## config.mk

```make
export PLATFORM = asap7
export DESIGN_NAME = dcache_miss_ctrl
export DESIGN_NICKNAME = d
export VERILOG_FILES = /design/src/rtl/dcache_miss_ctrl.sv
export SDC_FILE = /design/constraint.sdc
export NUM_CORES = 1
export LEC_CHECK = 0
export BUFFER_PORTS_ARGS = -buffer_cell BUFx2_ASAP7_75t_R
export CORE_ASPECT_RATIO = 0.8
export CORE_UTILIZATION = 40
export CORNER = BC
export CTS_CLUSTER_DIAMETER = 20
export DETAILED_ROUTE_END_ITERATION = 8
export GPL_ROUTABILITY_DRIVEN = 0
export GPL_TIMING_DRIVEN = 0
export MAX_ROUTING_LAYER = M5
export PLACE_DENSITY = 0.65
export SETUP_SLACK_MARGIN = 10.0
export SLEW_MARGIN = 20
export SYNTH_ARGS = -nofsm -noshare
export SYNTH_HDL_FRONTEND = slang
export SYNTH_SLANG_ARGS = --single-unit
```

## constraint.sdc

```tcl
# times in ps, capacitances in fF
create_clock -name clk -period 830 [get_ports clk]
set_input_delay 83 -clock clk [delete_from_list [all_inputs] [get_ports clk]]
set_output_delay 83 -clock clk [all_outputs]
set_load 2 [all_outputs]
```

## src/rtl/dcache_miss_ctrl.sv

```systemverilog
// Miss sequencer between the LSU and the 2-way write-back dcache:
// lookup, dirty-victim writeback, 4-beat refill, line install and replay.
module dcache_miss_ctrl #(
    parameter int INIT_CYCLES = 512,
    parameter int BEATS       = 4
) (
    input  logic         clk,
    input  logic         reset,
    input  logic         req_valid,
    output logic         req_ready,
    input  logic         req_we,
    input  logic [31:0]  req_addr,
    input  logic [3:0]   req_be,
    input  logic [31:0]  req_wdata,
    output logic         resp_valid,
    output logic [31:0]  resp_rdata,
    output logic [31:0]  dc_addr,
    output logic         dc_r,
    output logic [15:0]  dc_wd,
    output logic [127:0] dc_din,
    input  logic [127:0] dc_dout,
    input  logic         dc_hit,
    input  logic         dc_dirty,
    input  logic [18:0]  dc_tout,
    output logic         mem_req,
    output logic         mem_we,
    output logic [31:0]  mem_addr,
    input  logic         mem_gnt,
    output logic         mem_wvalid,
    output logic [31:0]  mem_wdata,
    input  logic         mem_wready,
    input  logic         mem_rvalid,
    input  logic [31:0]  mem_rdata
);

    localparam int CW = $clog2(INIT_CYCLES);
    localparam int BW = $clog2(BEATS);

    localparam logic [3:0] S_INIT    = 4'd0;
    localparam logic [3:0] S_IDLE    = 4'd1;
    localparam logic [3:0] S_LOOK1   = 4'd2;
    localparam logic [3:0] S_LOOK2   = 4'd3;
    localparam logic [3:0] S_WB_REQ  = 4'd4;
    localparam logic [3:0] S_WB_DATA = 4'd5;
    localparam logic [3:0] S_RF_REQ  = 4'd6;
    localparam logic [3:0] S_RF_DATA = 4'd7;
    localparam logic [3:0] S_FILL    = 4'd8;
    localparam logic [3:0] S_REPLAY  = 4'd9;

    logic [3:0]    state;
    logic [CW-1:0] init_cnt;
    logic [BW-1:0] beat;
    logic          q_we;
    logic [31:0]   q_addr;
    logic [3:0]    q_be;
    logic [31:0]   q_wdata;
    logic [127:0]  victim;
    logic [18:0]   vtag;
    logic [127:0]  line_buf;
    logic          replay_q;
    logic          rsp_v;
    logic [31:0]   rsp_d;

    logic          issue;
    logic          iss_we;
    logic [31:0]   iss_addr;
    logic [3:0]    iss_be;
    logic [31:0]   iss_wdata;

    // The same issue path serves fresh requests and the post-fill replay.
    always_comb begin
        issue     = 1'b0;
        iss_we    = q_we;
        iss_addr  = q_addr;
        iss_be    = q_be;
        iss_wdata = q_wdata;
        if (state == S_IDLE) begin
            issue     = req_valid;
            iss_we    = req_we;
            iss_addr  = req_addr;
            iss_be    = req_be;
            iss_wdata = req_wdata;
        end else if (state == S_REPLAY) begin
            issue = 1'b1;
        end
    end

    always_comb begin
        dc_addr = '0;
        dc_r    = 1'b0;
        dc_wd   = '0;
        dc_din  = '0;
        if (issue) begin
            dc_addr = iss_addr;
            dc_r    = !iss_we;
            if (iss_we) begin
                dc_wd  = {12'b0, iss_be} << {iss_addr[3:2], 2'b00};
                dc_din = {4{iss_wdata}};
            end
        end else if (state == S_FILL) begin
            dc_addr = q_addr;
            dc_wd   = 16'hFFFF;
            dc_din  = line_buf;
        end
    end

    always_comb begin
        mem_addr = '0;
        if (state == S_WB_REQ)
            mem_addr = {vtag, q_addr[12:4], 4'b0};
        else if (state == S_RF_REQ)
            mem_addr = {q_addr[31:4], 4'b0};
    end

    assign req_ready  = (state == S_IDLE);
    assign mem_req    = (state == S_WB_REQ) || (state == S_RF_REQ);
    assign mem_we     = (state == S_WB_REQ);
    assign mem_wvalid = (state == S_WB_DATA);
    assign mem_wdata  = mem_wvalid ? victim[{beat, 5'd0} +: 32] : 32'b0;
    assign resp_valid = rsp_v;
    assign resp_rdata = rsp_d;

    always_ff @(posedge clk or posedge reset) begin
        if (reset) begin
            state    <= S_INIT;
            init_cnt <= '0;
            beat     <= '0;
            q_we     <= 1'b0;
            q_addr   <= '0;
            q_be     <= '0;
            q_wdata  <= '0;
            victim   <= '0;
            vtag     <= '0;
            line_buf <= '0;
            replay_q <= 1'b0;
            rsp_v    <= 1'b0;
            rsp_d    <= '0;
        end else begin
            rsp_v <= 1'b0;
            unique case (state)
                S_INIT: begin
                    if (init_cnt == CW'(INIT_CYCLES - 1))
                        state <= S_IDLE;
                    else
                        init_cnt <= init_cnt + 1'b1;
                end
                S_IDLE: begin
                    if (req_valid) begin
                        q_we     <= req_we;
                        q_addr   <= req_addr;
                        q_be     <= req_be;
                        q_wdata  <= req_wdata;
                        replay_q <= 1'b0;
                        state    <= S_LOOK1;
                    end
                end
                S_LOOK1: state <= S_LOOK2;
                S_LOOK2: begin
                    if (dc_hit) begin
                        rsp_v <= 1'b1;
                        rsp_d <= q_we ? 32'b0
                                      : dc_dout[{q_addr[3:2], 5'd0} +: 32];
                        state <= S_IDLE;
                    end else begin
                        assert (!replay_q)
                        else $error("replayed access missed in dcache");
                        victim <= dc_dout;
                        vtag   <= dc_tout;
                        state  <= dc_dirty ? S_WB_REQ : S_RF_REQ;
                    end
                end
                S_WB_REQ: begin
                    beat <= '0;
                    if (mem_gnt)
                        state <= S_WB_DATA;
                end
                S_WB_DATA: begin
                    if (mem_wready) begin
                        beat <= beat + 1'b1;
                        if (beat == BW'(BEATS - 1)) begin
                            beat  <= '0;
                            state <= S_RF_REQ;
                        end
                    end
                end
                S_RF_REQ: begin
                    beat <= '0;
                    if (mem_gnt)
                        state <= S_RF_DATA;
                end
                S_RF_DATA: begin
                    if (mem_rvalid) begin
                        line_buf[{beat, 5'd0} +: 32] <= mem_rdata;
                        beat <= beat + 1'b1;
                        if (beat == BW'(BEATS - 1)) begin
                            beat  <= '0;
                            state <= S_FILL;
                        end
                    end
                end
                S_FILL: state <= S_REPLAY;
                S_REPLAY: begin
                    replay_q <= 1'b1;
                    state    <= S_LOOK1;
                end
                default: state <= S_INIT;
            endcase
        end
    end

endmodule

```

# Yosys cells after proc, flatten, opt, wreduce, memory -nomap -nowiden
# Cells that the tools add are included.
word_totals:
  mem_count: 0
  mem_bits_rw: 0
  latchBits: 0
  out_inout_bits: 278
  mem_bits_ro: 0
  regBits: 392
  wordCells: 90
classes:
  magnitude_cmp: 0
  mul: 0
  shift: 5
  n_eq_ne: 19
  bitwise_logic: 2
  n_addsub: 3
  muxes: 37
  n_reduce_logical: 12
  div: 0
ops:
  columns: ["cell", "count"]
  rows:
  - ["$mux 128", 3]
  - ["$mux 32", 8]
  - ["$shiftx 128x8->32", 2]
  - ["$bwmux 128", 1]
  - ["$shift 32x9->128 const A", 1]
  - ["$shiftx 32x9->128", 1]
  - ["$mux 16", 3]
  - ["$pmux 4 s10", 1]
  - ["$mux 4", 9]
  - ["$eq 4x3->1 const B", 4]
  - ["$shl 4x4->16", 1]
  - ["$ne 2x2->1 const B", 5]
  - ["$reduce_and 2->1", 5]
  - ["$add 9x1->9 const B", 1]
  - ["$eq 9x9->1 const B", 1]
  - ["$neg 7->9", 1]
  - ["$eq 4x2->1 const B", 2]
  - ["$eq 4x4->1 const B", 2]
  - ["$mux 2", 4]
  - ["$reduce_and 8->1", 1]
  - ["$mux 1", 6]
  - ["$ne 2x1->1 const B", 3]
  - ["$pmux 2 s3", 1]
  - ["$eq 4x1->1 const B", 1]
  - ["10 further kinds", 11]

# Longest topological paths before layout
depth:
  word_depth: 5
  ltp_mapped: 8

# Least setup slack after synthesis
# No wires, ideal clock.
synth_timing:
  path_kind: "in2out"
  startpoint: "in req_valid"
  endpoint: "out dc_din[100]"
  path_stages: 6
  required_time_ps: 747.0
  path_slack_ps: 549.5
  arrival_time_ps: 197.5
  n_path_buf: 1
  path_cell_list: "INVx1 -> AO211x2 -> OR3x1 -> BUFx3 -> OR3x2 -> OAI21x1"
synth_via:
  elab_chain_cells: 2
synth_lines:
  columns: ["item", "line_no", "rtl"]
  rows:
  - ["from (decl)", "9", "input logic req_valid,"]
  - ["$mux 1", "77", "if (state == S_IDLE) begin"]
  - ["$mux 128", "93", "if (issue) begin"]
  - ["to (decl)", "20", "output logic [127:0] dc_din,"]
# Every way passes these cells.

# Worst setup path after layout
layout_timing:
  startpoint: "reg state[3]"
  endpoint: "out dc_din[45]"
layout_via:
  elab_chain_cells: 4
  word_cells_on_any_way: 10
layout_lines:
  columns: ["item", "line_no", "rtl"]
  rows:
  - ["from (decl)", "50", "logic [3:0] state;"]
  - ["from (signal assigned)", "169", "state <= dc_dirty ? S_WB_REQ : S_RF_REQ;"]
  - ["$eq 4x1->1 or $eq 4x4->1 (tied branches)", null, null]
  - ["$mux 32, or another cell as far along", "77", null]
  - ["$mux 128 or $mux 1 (tied branches)", "96, 77", null]
  - ["$mux 128 *", "93", null]
# Mark *: on every way between the ends. The rest lies on a longest branch, timed or not.

==> results.py <==
metrics = {
    "outcome": {
        "status": "complete, no violations",
    },
    "yosys": {
        "synthCells": 2244,
        "ys_seq_area_frac": 0.4665,
        "ys_types": 37,
        "syn_area_um2": 318.6,
        "synth_seq_cells": 392,
        "synth_area_leader_cell": "DFFASRHQNx1",
        "avgSynthCellArea_um2": 0.1420,
        "ys_warn_count": 1,
        "yosysTopAreaCellShare": 0.4665,
        "synthTopCellsByArea": "DFFASRHQNx1 (47%), OA21x2 (9.3%), NAND2x1 (8.4%)",
    },
    "worst_hold_path": {
        "hold_path_class": "in -> reg",
    },
    "floorplanning": {
        "core-area_um2": 790.5,
        "start_util": 0.4030,
        "die_area_um2": 914.0,
        "die_w_um": 33.55,
        "rows": 93,
        "die_h_um": 27.24,
        "io_pins": 534,
    },
    "global_route": {
        "grt_pass1_vias": 23625,
        "overflow": 0,
        "grt.total_usage": 0.1670,
        "grt_max_degree": 86,
        "grt_pass1_wl_um": 14480,
    },
    "critical_path": {
        "crit_slowest_cell": "DFFASRHQNx1",
        "cp-end-kind": "output port",
        "r2r_slack_ps": 583,
        "crit_path_cell_trace": "INVx1 -> OR3x2 -> BUFx3 -> BUFx3 -> NOR2x1 -> OR3x2 -> OAI21x1 -> BUFx2",
        "required_ps": 747,
        "worstPathArrival_ps": 315,
        "crit_fanout": 10,
        "setup.worst_path.class": "reg -> out",
        "cpPeakStageDelay_ps": 46,
        "cp-start-kind": "register",
    },
    "pwr": {
        "irDropWorstVdd_v": 0.002646,
        "p_per_area_nw_per_um2": 10130,
        "power.leakage_nw": 215.7,
    },
    "sta": {
        "grt_setup_unrepaired": "no",
        "hold_viol": 0,
        "worstMarginPinSlew_ps": 230.9,
        "tns_ps": 0,
        "finalCritPeriodShare": 0.4795,
        "skew_ps": 9.075,
        "fmax_mhz": 2513,
        "setup_ws_ps": 432.0,
        "slew_headroom": 0.2784,
        "fin_hold_ws_ps": 21.91,
        "maxSlewViolCount": 0,
        "fin_crit_ps": 398.0,
        "setup_viol": 0,
    },
    "clocking": {
        "cts_root_buf": "BUFx8",
        "h-tree-depth": 1,
        "cts_sinks": 392,
        "cts_setup_buffers": 0,
        "cts-hold-fix-buffers": 0,
        "clkLatencyLatePin_ps": 74,
        "numCtsBuffers": 22,
        "cts.path.max_buffers": 3,
        "cts_tree": "built",
        "clkTransAtPathRegs_ps": 16,
        "ctsResizeCount": 0,
    },
    "place": {
        "pre_cts_ws_ps": 492.8,
        "io_buffers": 529,
        "dp_hpwl_um": 7893,
    },
    "finish": {
        "multi_input_area_um2": 147.5,
        "final-seq-area_um2": 148.6,
        "diodes": 0,
        "final_cell_mix": "BUFx2 (664), DFFASRHQNx1 (392), TIEHIx1 (392)",
        "final_common_cell": "BUFx2",
        "drive_gt1_frac": 0.4235,
        "fin_nets": 3452,
        "fillers": 4155,
        "areaGrowthSynthToFinish_pct": 22.92,
    },
    "detailed_routing": {
        "vias": 26487,
        "dr_wl_m3_um": 4332,
        "antenna_left": 0,
        "m2_length_um": 3872,
        "vias_per_cell": 7.695,
        "wl_per_cell_um": 2.933,
        "firstDrtPassIters": 4,
        "remaining_drc_errors": 0,
        "wl_m4_um": 1308,
        "first_iter_violations": 619,
        "wl_um": 10100,
    },
    "flow_run": {
        "maxCapViolCount": 0,
    },
}
state kept, by name, indices dropped and copies added, names as in the netlist:
name / count
beat: 2
init_cnt: 9
line_buf: 128
q_addr: 32
q_be: 4
q_wdata: 32
q_we: 1
resp_rdata: 32
resp_valid: 1
state: 4
victim: 128
vtag: 19
cells in the mapped netlist:
cell and number:
DFFASRHQNx1 392, NAND2x1 306, OA21x2 289, AO21x1 248, NOR2x1 164, INVx1 141
OAI21x1 134, BUFx2 131, OA211x2 118, AND2x2 112, OR2x2 33, OR3x2 33
AO32x1 32, BUFx3 26, BUFx6f 24, AND3x1 11, OR3x1 10, BUFx4f 6
AOI21x1 4, XOR2x2 4, AND4x1 3, NOR3x1 3, OR4x1 3, INVx2 2
NAND2x2 2, OR5x1 2, AND4x2 1, AND5x1 1, AND5x2 1, AO211x2 1
AO22x1 1, INVx3 1, OA222x2 1, OA31x2 1, TIEHIx1 1, TIELOx1 1
XNOR2x2 1
through the flow:
step | area, um2 | power, mW | std cells | util
floorplan | 335.8 | 3.006 | 2638 | -
global placement | 381.2 | 3.425 | 3400 | 0.4822
detailed placement | 382.8 | 3.421 | 3405 | 0.4843
CTS | 391.6 | 3.961 | 3442 | 0.4953
global route | 391.6 | 4.084 | 3442 | 0.4953
finish | 391.6 | 3.968 | 3442 | 0.4953
path summary, 6_finish.rpt:
| path | from | end | depth (start not counted) |
|---|---|---|---|
| setup / recovery | state[3] | dc_din[45] | 8 |
| hold / removal | dc_tout[2] | vtag[2] | 2 |
| setup reg to reg | state[3] | q_wdata[21] | 7 |
| hold reg to reg | init_cnt[8] | init_cnt[8] | 1 |
| max in group asynchronous | reset | victim[89] | 5 |
| min in group asynchronous | reset | line_buf[47] | 3 |
power by group:
group          switching [mW]  leakage [nW]  total (mW)  internal [mW]
logic                   0.955           159        1.99           1.04
registers               0.251          48.3        1.43           1.18
clock network           0.261          8.49       0.544          0.283
worst max-delay path, delay by kind of cell (launching register included):
kind / cells / cell delay, ps
buffers and inverters: 4 / 97
AND/OR/NAND/NOR: 3 / 75
flip-flops: 1 / 46
AO/OA/AOI/OAI: 1 / 13
cells by family after synthesis:
| kind of cell | after synthesis | synth area share |
|---|---|---|
| compound gates | 829 | 0.2685 |
| other cells | 2 | 0.0002746 |
| buf+inv | 331 | 0.07025 |
| flops | 392 | 0.4665 |
| simple gates | 685 | 0.1920 |
| xor+xnor | 5 | 0.002517 |
cell type report:
class                      instances  share of cell area
timing repair buffer             534              0.1026
sequential                       392              0.3795
inverter                         144             0.01642
tie                              396             0.04424
multi-input combinational       1519              0.3767
buffer                           187             0.04092
clock inverter                     5            0.001154
tap                              233             0.01735
clock buffer                      32             0.02115
per-layer routing:
metal	global-route usage	vias to the layer above	share of wire
M4	0.04074	433	0.13
M7	-	-	0
M5	0.03926	0	0.058
M2	0.3260	14705	0.38
M6	-	0	0
M1	-	9018	-
M3	0.2303	2331	0.43
(Power assumes the default switching activity.)
